File: src/rtl/branch_pred_port_sched.sv
// branch_pred_port_sched: shares the single predictor-table port between IF lookups, queued training updates and the post-reset init sweep
module branch_pred_port_sched #(
    parameter int IDX_W  = 6,
    parameter int QDEPTH = 4,
    parameter int GHR_W  = 6
) (
    input  logic                      clk,
    input  logic                      rst,
    input  logic                      stall,
    input  logic [31:0]               pc,
    input  logic [6:0]                opcode,
    input  logic [31:0]               ex_mem_pc,
    input  logic [6:0]                ex_mem_opcode,
    input  logic                      ex_mem_br_en,
    input  logic                      ex_mem_lc_dir,
    input  logic                      ex_mem_gl_dir,
    output logic                      lookup_ready,
    output logic                      tbl_en,
    output logic                      tbl_we,
    output logic                      tbl_init,
    output logic [IDX_W-1:0]          tbl_idx,
    output logic                      tbl_taken,
    output logic                      tbl_lc_ok,
    output logic                      tbl_gl_ok,
    output logic                      tbl_sel_upd,
    output logic [GHR_W-1:0]          ghr,
    output logic [$clog2(QDEPTH):0]   q_count,
    output logic                      init_done
);
    localparam int PW = $clog2(QDEPTH);
    localparam logic [6:0] BR_OP = 7'b1100011;

    typedef enum logic {S_INIT, S_RUN} state_t;

    typedef struct packed {
        logic [IDX_W-1:0] idx;
        logic             taken;
        logic             lc_ok;
        logic             gl_ok;
        logic             sel_upd;
    } entry_t;

    state_t           state_q, state_d;
    logic [IDX_W-1:0] init_cnt_q, init_cnt_d;
    entry_t           mem_q [QDEPTH];
    entry_t           mem_d [QDEPTH];
    logic [PW-1:0]    rd_q, rd_d, wr_q, wr_d;
    logic [PW:0]      cnt_q, cnt_d;
    logic [GHR_W-1:0] ghr_q, ghr_d;
    logic             done_q;
    logic             in_init, in_run, full, empty, lk_req, lk_gnt, push, pop;
    entry_t           head, new_e;
    logic             unused_pc_bits;

    // Only the index bits of the PCs matter to the tables.
    assign unused_pc_bits = ^{pc[31:IDX_W+2], pc[1:0], ex_mem_pc[31:IDX_W+2], ex_mem_pc[1:0]};

    // Decode requests and arbitrate: a full queue forces a drain, otherwise lookups win over draining.
    always_comb begin
        in_init = rst && (state_q == S_INIT);
        in_run  = rst && (state_q == S_RUN);
        full    = cnt_q == (PW+1)'(QDEPTH);
        empty   = cnt_q == '0;
        lk_req  = in_run && (opcode == BR_OP) && !stall;
        push    = in_run && (ex_mem_opcode == BR_OP) && !stall;
        pop     = in_run && (full || (!lk_req && !empty));
        lk_gnt  = lk_req && !full;
        head    = mem_q[rd_q];
        new_e   = '{idx:     ex_mem_pc[IDX_W+1:2],
                    taken:   ex_mem_br_en,
                    lc_ok:   ex_mem_lc_dir == ex_mem_br_en,
                    gl_ok:   ex_mem_gl_dir == ex_mem_br_en,
                    sel_upd: ex_mem_lc_dir != ex_mem_gl_dir};
    end

    // Drive the table port from whichever requester holds the grant; everything is quiet in reset.
    always_comb begin
        lookup_ready = lk_gnt;
        tbl_en       = in_init || lk_gnt || pop;
        tbl_we       = in_init || pop;
        tbl_init     = in_init;
        tbl_idx      = in_init ? init_cnt_q : pop ? head.idx : lk_gnt ? pc[IDX_W+1:2] : '0;
        tbl_taken    = pop && head.taken;
        tbl_lc_ok    = pop && head.lc_ok;
        tbl_gl_ok    = pop && head.gl_ok;
        tbl_sel_upd  = pop && head.sel_upd;
    end

    // Next-state: sweep counter, FIFO pointers/occupancy/storage and history shift on each drain.
    always_comb begin
        state_d    = (state_q == S_INIT && &init_cnt_q) ? S_RUN : state_q;
        init_cnt_d = (state_q == S_INIT) ? init_cnt_q + 1'b1 : init_cnt_q;
        rd_d       = rd_q + PW'(pop);
        wr_d       = wr_q + PW'(push);
        cnt_d      = cnt_q + (PW+1)'(push) - (PW+1)'(pop);
        ghr_d      = pop ? {ghr_q[GHR_W-2:0], head.taken} : ghr_q;
        mem_d      = mem_q;
        if (push) mem_d[wr_q] = new_e;
    end

    // Control state with synchronous active-low reset; queued updates are discarded on reset.
    always_ff @(posedge clk) begin
        if (!rst) begin
            state_q    <= S_INIT;
            init_cnt_q <= '0;
            rd_q       <= '0;
            wr_q       <= '0;
            cnt_q      <= '0;
            ghr_q      <= '0;
            done_q     <= 1'b0;
        end else begin
            state_q    <= state_d;
            init_cnt_q <= init_cnt_d;
            rd_q       <= rd_d;
            wr_q       <= wr_d;
            cnt_q      <= cnt_d;
            ghr_q      <= ghr_d;
            done_q     <= state_d == S_RUN;
        end
    end

    // FIFO payload needs no reset; validity is tracked by the pointers.
    always_ff @(posedge clk) begin
        mem_q <= mem_d;
    end

    assign ghr       = ghr_q;
    assign q_count   = cnt_q;
    assign init_done = done_q;
endmodule

File: config.mk
export PLATFORM = ihp-sg13g2
export DESIGN_NAME = branch_pred_port_sched
export DESIGN_NICKNAME = d
export VERILOG_FILES = /design/src/rtl/branch_pred_port_sched.sv
export SDC_FILE = /design/constraint.sdc
export NUM_CORES = 1
export LEC_CHECK = 0
export ABC_CLOCK_PERIOD_IN_PS = 1780
export BUFFER_PORTS_ARGS = -buffer_cell sg13g2_buf_2
export CORE_MARGIN = 30
export CORE_UTILIZATION = 45
export DETAILED_ROUTE_END_ITERATION = 10
export GPL_ROUTABILITY_DRIVEN = 1
export PLACE_DENSITY = 0.73
export SYNTH_ARGS = -nofsm -noshare
export SYNTH_HDL_FRONTEND = slang
export SYNTH_SLANG_ARGS = --single-unit
File: constraint.sdc
create_clock -name clk -period 1.78 [get_ports clk]
set_input_delay 0.356 -clock clk [delete_from_list [all_inputs] [get_ports clk]]
set_output_delay 0.356 -clock clk [all_outputs]
set_load 0.005 [all_outputs]
==> metrics.md, run 1 <==
| Metric | Value |
|---|---|
| Outcome | `complete, but fails checks` |
| Failing checks | `max-fanout violations` |
| Reg2Reg Setup Slack | `around 0.25 ns` |
| HP Class | `primary input to register` |
| Power density cells | `approximately 450 nW/um^2` |
| Metal2 WL | `5.14 mm` |
| Layout area overhead | `26.7%` |
| Switching pwr | `0.000433 W` |
| Row cnt | `28` |
| Nature of the critical path startpoint | `register` |
| Yosys cell types | `27` |
| Worst Slack Setup Final | `~0.12 ns` |
| Core Area | `roughly 11000 um^2` |
| I/O pin total | `108` |
| Final Max Slew Viols | `0` |
| CTS tree | `built` |
| Die Height | `168 um` |
| Clock Tree Buf Depth | `2` |
| Chip width | `roughly 170 um` |
| Seq pwr share | `61.6%` |
| Final Cell Area | `6690 um^2` |
| Tightest Pin Transition | `~0.31 ns` |
| CTS buffer count | `17` |
| Synthesized area | `5280 um^2` |
| RePlAce Congestion | `0.567` |
| Worst Reg-to-Reg Cells | `7` |
| Most common cell after layout, fill and taps aside | `buf_2` |
| FF+latch count, synth | `60` |
| CP required | `around 1.4 ns` |
| Highest clock rate | `601 MHz` |
| Clock-pin slew on the worst setup and hold paths | `0.03 ns` |
| Clock share of power | `35.8%` |
| First-pass GRT wire length | `14.7 mm` |
| All-layer global routing usage | `4.74%` |
| Sum Neg Setup Slack | `0 ns` |
| Reg-to-reg endpoint | `mem_q[28]$_DFFE_PP_` |
| Sequential share of the synthesized area | `55.7%` |
| GRT overflow | `0` |
| Share of cells above drive strength 1 | `21.5%` |
| Syn avg cell area | `between 20 and 25 um^2` |
| 1st-iter DRT viols | `80` |
| P_int | `~0.0025 W` |
| Critical Path End | `tbl_idx[4]` |
| Xor and xnor area share after synthesis | `3.30%` |
| Mapped Cells | `247` |
| Max Clock Skew | `0.00182 ns` |
| Post-synthesis simple-gate area fraction | `12.5%` |
| Leading register cell type out of synthesis | `dfrbpq_1` |
| Critical Path Sink Type | `primary output` |
| Effective utilization at floorplan | `46.2%` |
| Critical path peak fanout | `8` |
| Worst skew pair latency | `0.33 ns` |
| Tap Cells | `0` |
| # diodes | `0` |
| Gate power share | `around 2.7%` |
| H-tree depth | `4` |
| Tmin final | `1.66 ns` |
| Pre-Repair DR Iteration Count | `4` |
| Slowest-stage cell, CP | `dfrbpq_1` |
| Number of global-route vias before repair | `2187` |
| Placed inst area | `between 6000 and 7000 um^2` |
| Largest net degree at the start of global routing | `17` |
| IR Drop Worst-Case VDD | `3750 uV` |
| Metal3 Wirelength | `about 4.5 mm` |
| Total routed wirelength | `9.69 mm` |
| Critical path arrival | `approximately 1.3 ns` |
| DRT antenna net count | `0` |
| Max-fanout violation count | `1` |
| RSZ-0062 raised after global routing | `no` |
| Metal4 wire length | `63 um` |
| Slowest stage delay, CP | `0.25 ns` |
| Switching share of power | `between 10% and 20%` |
| Mux contribution to synthesized area | `around a fifth` |
| HPWL after detailed placement | `7.72 mm` |
| Endpoints failing setup | `0` |
| Routed wire per std cell | `24.8 um` |
| Crit Reg-Reg Startpoint | `init_done$_SDFFE_PN0P_` |
| Ys Warns | `1` |
| Max-cap violations | `0` |
| P_leak | `327 nW` |
| Root Buffer | `buf_4` |
| Post-placement setup slack | `between 0.1 and 0.15 ns` |
| Period utilisation layout | `around 93%` |
| Setup crit start | `init_done$_SDFFE_PN0P_` |
| Vias per cell | `about 5.3` |
| Via count | `2068` |
| Post-synthesis compound-gate area fraction | `4.98%` |
| Post-Layout Cell Count | `roughly 390` |
| CP Class | `register to primary output` |
| Slew Limit Headroom | `87.7%` |
| Initial antenna violation count | `0` |
| Port bufs | `55` |
| # DRC | `0` |
| Largest family of logic cells by synthesized area | `multiplexers` |
| Final Hold Fails | `0` |
| DP Cell Count | `368` |
| CP Cell Sequence | `nand3b_1, a21oi_2, and2_2, a22oi_1, nand2_1, buf_2` |
| NumNets Final | `~470` |
| Most frequent cells in the layout | `buf_2 (62), dfrbpq_1 (60), tiehi (60)` |
| CTS sink cnt | `60` |
| Die Area | `approximately 28000 um^2` |
[registers in the layout, summed over array words and instances (netlist names)]
name	flops
rd_q	2
ghr	6
q_count	3
init_done	1
mem_q	40
wr_q	2
init_cnt_q	6
[power by group through the flow]
stage | Combinational (W) | Clock [W] | Sequential, W
after global placement | 0.0000755 | 0 | 0.00185
after CTS | 0.0000773 | 0.00108 | 0.00183
final | 0.0000791 | 0.00107 | 0.00184
after global routing | 0.0000894 | 0.00114 | 0.00183
after detailed placement | 0.0000770 | 0 | 0.00185
after floorplan | 0.0000377 | 0 | 0.00185
[metal layers]
metal / up-vias / part of all wire, % / global-route usage [%]
Metal5: - / 0 / 0
Metal4: 0 / 0.65 / 0
Metal3: 15 / 46 / 7.85
Metal2: 908 / 53 / 11.5
Metal1: 1145 / - / -
[critical path, delay by kind of cell, from the launching register on]
kind | cells | cell delay, ns
buf+inv | 1 | 0.08
simple gates | 3 | 0.42
compound gates | 2 | 0.22
flops | 1 | 0.25
[Yosys cell counts, types with 3 or more instances]
| cell | n | area (um^2) |
|---|---|---|
| nand2_1 | 34 | 247 |
| inv_1 | 8 | 43.5 |
| nand3_1 | 4 | 36.3 |
| nand2b_1 | 6 | 54.4 |
| a22oi_1 | 6 | 65.1 |
| xnor2_1 | 7 | 102 |
| xor2_1 | 5 | 72.6 |
| buf_4 | 3 | 43.5 |
| and2_1 | 5 | 45.4 |
| mux4_1 | 10 | 381 |
| nand3b_1 | 4 | 50.8 |
| a21oi_1 | 11 | 99.8 |
| mux2_1 | 38 | 689 |
| o21ai_1 | 8 | 72.6 |
| dfrbpq_1 | 60 | 2940 |
| nor2_1 | 14 | 102 |
| buf_1 | 8 | 58.1 |
[cell type report]
cell class | count | area (um^2)
fillers | 623 | 4740
flip-flops and latches | 60 | 2940
clock buffers | 17 | 392
repair buffers | 77 | 671
inverters | 8 | 43.5
multi-input cells | 165 | 2190
tie cells | 60 | 435
clock inverters | 4 | 21.8
[how the worst min path moves through the flow]
stage,start,to,depth (start not counted)
finish,ex_mem_pc[6],mem_q[18]$_DFFE_PP_,2
global route,ex_mem_pc[6],mem_q[8]$_DFFE_PP_,2
CTS,ex_mem_pc[6],mem_q[18]$_DFFE_PP_,2
detailed placement,mem_q[21]$_DFFE_PP_,mem_q[21]$_DFFE_PP_,2
global placement,mem_q[2]$_DFFE_PP_,mem_q[2]$_DFFE_PP_,2
floorplan,mem_q[21]$_DFFE_PP_,mem_q[21]$_DFFE_PP_,2
[per-stage QoR]
step	hold WS (ns)	total power [W]	utilization (%)
global route	0.219	0.00306	58.5
CTS	0.227	0.00300	58.3
floorplan	0.262	0.00189	-
finish	0.237	0.00298	58.5
detailed placement	0.279	0.00193	54.6
global placement	0.272	0.00193	54.6
[cells by family (layout without fill, tap and decap cells)]
logic type             count (synthesis)  count (layout)
AO/OA/AOI/OAI                         27              27
AND/OR/NAND/NOR                       78              78
other                                  1              60
multiplexers                          48              48
XOR/XNOR                              12              12
buffers and inverters                 21             106
flip-flops                            60              60
[timing repair]
action                                 4_1_cts  5_1_grt
setup buffers                                1        1
gates cloned                                 0        0
endpoints found under the hold margin        0        0
gates resized for setup                      2        4
pin swaps                                    1        1
setup endpoints to repair                   11       11
hold buffers                                 0        0
Note: power is estimated with default switching activity, not from simulation.
==> run 2, diff against run 1 <==
- ABC_CLOCK_PERIOD_IN_PS: 1780 -> 1600
- clock period: 1.78 -> 1.6 ns (I/O delays scaled with it)
==> metrics.md, run 2 (synthesized netlist as in run 1, its figures left out) <==
| Metric | Value |
|---|---|
| HP Class | `primary input to register` |
| Metal3 GRT Util | `between 7 and 8%` |
| Share of cells above drive strength 1 | `25.9%` |
| Slew Limit Headroom | `88.4%` |
| Critical Path Sink Type | `primary output` |
| First-pass GRT wire length | `14.3 mm` |
| Max-fanout violation count | `1` |
| Tap Cells | `0` |
| Critical path peak fanout | `6` |
| Final Hold Fails | `0` |
| Die Height | `168 um` |
| Number of global-route vias before repair | `2185` |
| Critical path arrival | `1.21 ns` |
| Max Clock Skew | `0.00388 ns` |
| DRT antenna net count | `0` |
| Power density cells | `481 nW/um^2` |
| Most frequent cells in the layout | `tiehi (60), buf_2 (57), dfrbpq_1 (56)` |
| Max-cap violations | `0` |
| Tmin final | `1.53 ns` |
| Core Area | `11400 um^2` |
| Metal4 global-route usage | `0%` |
| Final Cell Area | `6880 um^2` |
| Placed inst area | `6290 um^2` |
| NumNets Final | `480` |
| Via count | `2061` |
| Clock-pin slew on the worst setup and hold paths | `0.03 ns` |
| # DRC | `0` |
| Tot Pwr | `0.00331 W` |
| Effective utilization at floorplan | `46.2%` |
| HPWL after detailed placement | `7.47 mm` |
| # diodes | `0` |
| CP Class | `register to primary output` |
| Max reg flops | `40` |
| Nature of the critical path startpoint | `register` |
| GRT overflow | `0` |
| Final Max Slew Viols | `0` |
| Tightest Pin Transition | `~0.29 ns` |
| 1st-iter DRT viols | `100` |
| Chip width | `168 um` |
| CTS tree | `built` |
| Vias per cell | `5.18` |
| Initial antenna violation count | `0` |
| Total routed wirelength | `9.55 mm` |
| Largest net degree at the start of global routing | `17` |
| Root Buffer | `buf_4` |
| Worst skew pair latency | `0.33 ns` |
| Period utilisation layout | `between 90% and 100%` |
| I/O pin total | `108` |
| Outcome | `complete, but fails checks` |
| IR Drop Worst-Case VDD | `approximately 2500 uV` |
| Largest Register | `mem_q` |
| Metal2 usage | `10.9%` |
| Most common cell after layout, fill and taps aside | `tiehi` |
| Failing checks | `max-fanout violations` |
| Filler cells | `594` |
| Layout area overhead | `30.4%` |
| CTS buffer count | `17` |
| Highest clock rate | `652 MHz` |
| H-tree depth | `4` |
| Endpoints failing setup | `0` |
| Top Usage Layer GRT | `Metal2` |
| All-layer global routing usage | `4.63%` |
| Row cnt | `28` |
| Clock Tree Buf Depth | `2` |
| P_leak | `325 nW` |
| Port bufs | `55` |
| Die Area | `28300 um^2` |
| DP Cell Count | `~370` |
| Post-CTS Hold Buffers | `0` |
| Pre-Repair DR Iteration Count | `4` |
| Routed wire per std cell | `24.0 um` |
| CP required | `around 1.3 ns` |
| RSZ-0062 raised after global routing | `yes` |
| CTS sink cnt | `60` |
| RePlAce Congestion | `0.567` |
| Post-Layout Cell Count | `398` |
## run 2: cell types whose count changed in the layout (fill, tap and decap cells not counted), moves of 5 or more
| cell | before | now |
|---|---|---|
| nand2_2 | 0 | 12 |
| nand2_1 | 34 | 22 |
| buf_1 | 15 | 21 |
| buf_2 | 62 | 57 |
| buf_8 | 16 | 21 |
## run 2: critical path: stages (launching register included)
cell and delay [ns]:
dfrbpq_2 0.20, nand3b_1 0.13, a21oi_2 0.12, a21oi_2 0.15
buf_8 0.13, nand2_2 0.04, nand2_2 0.04, buf_2 0.08
## run 2: metal layers
metal   share of wire [%]  wire length [um]  vias to the layer above
Metal4               0.69                66                        0
Metal3                 47              4460                       23
Metal1                  -                 -                     1157
Metal5                  0                 0                        -
Metal2                 53              5030                      881
## run 2: area by class of cell
class	instances	area (um^2)	share of cell area, %
Clock buffer	17	392	5.69
Sequential cell	60	2950	42.8
Clock inverter	4	21.8	0.316
Tie cell	60	435	6.33
Inverter	8	45.4	0.659
Multi-Input combinational cell	165	2240	32.6
Timing Repair Buffer	84	802	11.6
## run 2: worst paths after layout
kind	startpoint	to	slack [ns]	cells after the start
min	ex_mem_pc[3]	mem_q[35]$_DFFE_PP_	0.20	2
max	init_done$_SDFFE_PN0P_	tbl_idx[3]	0.07	7
max reg2reg	init_done$_SDFFE_PN0P_	mem_q[39]$_DFFE_PP_	0.19	7
min reg2reg	mem_q[12]$_DFFE_PP_	mem_q[12]$_DFFE_PP_	0.29	2
## run 2: repair_timing
| item | CTS | global route |
|---|---|---|
| setup buffers | 1 | 7 |
| setup endpoints to repair | 12 | 11 |
| gates resized for setup | 6 | 22 |
| pin swaps | 1 | 1 |
## run 2: through the flow
stage	worst slack, ns	hold WS (ns)	TNS, ns	util [%]
5_1_grt	-0.0477	0.169	-0.341	60.2
6_report	0.0662	0.201	0	60.2
4_1_cts	0.00686	0.190	0	58.8
3_3_place_gp	0.0107	0.273	0	55.0
3_5_place_dp	-0.00439	0.280	-0.00886	55.0
2_1_floorplan	0.189	0.262	0	-
## run 2: report_power, final
group	switching, W	internal (W)
combinational	0.0000526	0.0000374
sequential	0.00000492	0.00204
clock	0.000422	0.000759
total	0.000480	0.00283
==> run 3, diff against run 2 <==
- BUFFER_PORTS_ARGS: -buffer_cell sg13g2_buf_2 -> unset
- DONT_BUFFER_PORTS: unset -> 1
- PLACE_DENSITY: 0.73 -> unset
==> metrics.md, run 3 (synthesized netlist as in run 1, its figures left out) <==
| Metric | Value |
|---|---|
| Core Area | `around 11000 um^2` |
| Number of global-route vias before repair | `roughly 2.1k` |
| RePlAce Congestion | `roughly 0.57` |
| Port bufs | `0` |
| DRT antenna net count | `0` |
| Register Area | `2940 um^2` |
| Metal3 Wirelength | `4.36 mm` |
| Critical path peak fanout | `8` |
| Share of cells above drive strength 1 | `about a tenth` |
| Layout area overhead | `19.0%` |
| CTS buffer count | `17` |
| CTS tree | `built` |
| Largest Register | `mem_q` |
| Tot Pwr | `0.00328 W` |
| Largest net degree at the start of global routing | `17` |
| Vias per cell | `roughly 5.6` |
| CP delay by family, top | `buffers and inverters` |
| Period utilisation layout | `between 90% and 100%` |
| H-tree depth | `4` |
| Cell mode on critical path | `nand2_1` |
| Buf/Inv on CP | `2` |
| Slew Limit Headroom | `87.3%` |
| Root Buffer | `buf_4` |
| Clock-pin slew on the worst setup and hold paths | `0.03 ns` |
| Clock Tree Buf Depth | `2` |
| CP Cell Sequence | `buf_4, nand2_1, a21o_1, a21oi_2, buf_8, nand2_1, nand2_1` |
| Max Clock Skew | `0.00300 ns` |
| DP Cell Count | `313` |
| P_leak | `~350 nW` |
| Via count | `1927` |
| Critical Path Sink Type | `primary output` |
| Max-cap violations | `0` |
| Multi-input gate area | `2200 um^2` |
| Row cnt | `28` |
| Die Height | `168 um` |
| All-layer global routing usage | `4.74%` |
| Failing checks | `max-fanout violations` |
| Die Area | `28300 um^2` |
| First-pass GRT wire length | `14.4 mm` |
| HP Class | `primary input to register` |
| IR Drop Worst-Case VDD | `~6300 uV` |
| CP Class | `register to primary output` |
| Most frequent cells in the layout | `tiehi (60), dfrbpq_1 (59), mux2_1 (38)` |
| Worst skew pair latency | `between 0.3 and 0.4 ns` |
| # diodes | `0` |
| Initial antenna violation count | `0` |
| CP required | `between 1 and 1.5 ns` |
| Post-Layout Cell Count | `342` |
| Tmin final | `1.49 ns` |
| Metal2 WL | `5.13 mm` |
| GRT overflow | `0` |
| Max-fanout violation count | `1` |
| Highest clock rate | `669 MHz` |
| Slowest-stage cell, CP | `dfrbpq_1` |
| Metal4 wire length | `around 110 um` |
| Nature of the critical path startpoint | `register` |
| Most common cell after layout, fill and taps aside | `tiehi` |
| 1st-iter DRT viols | `78` |
| Critical path arrival | `1.17 ns` |
| Pre-Repair DR Iteration Count | `4` |
| HPWL after detailed placement | `7.45 mm` |
| CTS sink cnt | `60` |
| Filler cells | `624` |
| Tap Cells | `0` |
| Chip width | `168 um` |
| Max reg flops | `40` |
| I/O pin total | `108` |
| Final Hold Fails | `0` |
| Routed wire per std cell | `28.1 um` |
| Total routed wirelength | `9.61 mm` |
| Effective utilization at floorplan | `about 46%` |
| Tightest Pin Transition | `about 0.32 ns` |
| Outcome | `complete, but fails checks` |
| Endpoints failing setup | `0` |
| NumNets Final | `between 400 and 500` |
| Final Max Slew Viols | `0` |
| Slowest stage delay, CP | `~0.19 ns` |
| Post-CTS Hold Buffers | `0` |
| # DRC | `0` |
| Power density cells | `522 nW/um^2` |
-- run 3: repair_timing --
action / 4_1_cts / 5_1_grt
hold endpoints to repair: 0 / 0
setup endpoints to repair: 8 / 9
setup buffers: 1 / 7
pin swaps: 1 / 1
gates resized for setup: 6 / 11
-- run 3: worst paths after layout --
path | startpoint | end | slack (ns) | cells after the start
setup reg to reg | init_done$_SDFFE_PN0P_ | ghr[3]$_SDFFE_PN0P_ | 0.15 | 14
hold reg to reg | mem_q[1]$_DFFE_PP_ | mem_q[1]$_DFFE_PP_ | 0.29 | 2
setup / recovery | init_done$_SDFFE_PN0P_ | tbl_idx[3] | 0.11 | 7
hold / removal | ex_mem_pc[3] | mem_q[25]$_DFFE_PP_ | 0.11 | 1
-- run 3: area by class of cell --
cell class | count | area share (%)
repair buffers | 28 | 3.96
flip-flops and latches | 60 | 46.8
inverters | 8 | 0.693
clock buffers | 17 | 6.24
multi-input cells | 165 | 35.0
clock inverters | 4 | 0.347
tie cells | 60 | 6.93
-- run 3: worst register-to-register path: cells and delay by family, from the launching register on --
| family | cells | stage delay (ns) |
|---|---|---|
| buffers and inverters | 9 | 0.70 |
| AO/OA/AOI/OAI | 3 | 0.30 |
| flip-flops | 1 | 0.19 |
| AND/OR/NAND/NOR | 2 | 0.13 |
-- run 3: report_power, final --
group          internal, W   total, W  switching [W]
logic            0.0000145  0.0000555      0.0000409
clock network     0.000759    0.00118       0.000423
registers          0.00204    0.00204     0.00000450
-- run 3: per-stage QoR --
| stage | utilization [%] | setup TNS [ns] | instance area, um^2 | setup WS (ns) | hold WS (ns) |
|---|---|---|---|---|---|
| global route | 55.0 | -0.0183 | 6280 | -0.0183 | 0.0875 |
| CTS | 54.0 | 0 | 6170 | 0.0204 | 0.103 |
| detailed placement | 50.2 | 0 | 5740 | 0.100 | 0.278 |
| finish | 55.0 | 0 | 6280 | 0.105 | 0.114 |
| floorplan | - | 0 | 5710 | 0.189 | 0.262 |
| global placement | 50.2 | 0 | 5740 | 0.137 | 0.272 |
-- run 3: layer usage --
metal,track usage (%),vias to the layer above,part of all wire [%]
Metal4,0,0,1.2
Metal2,11.3,863,53
Metal3,8.02,15,45
Metal5,0,-,0
Metal1,-,1049,-
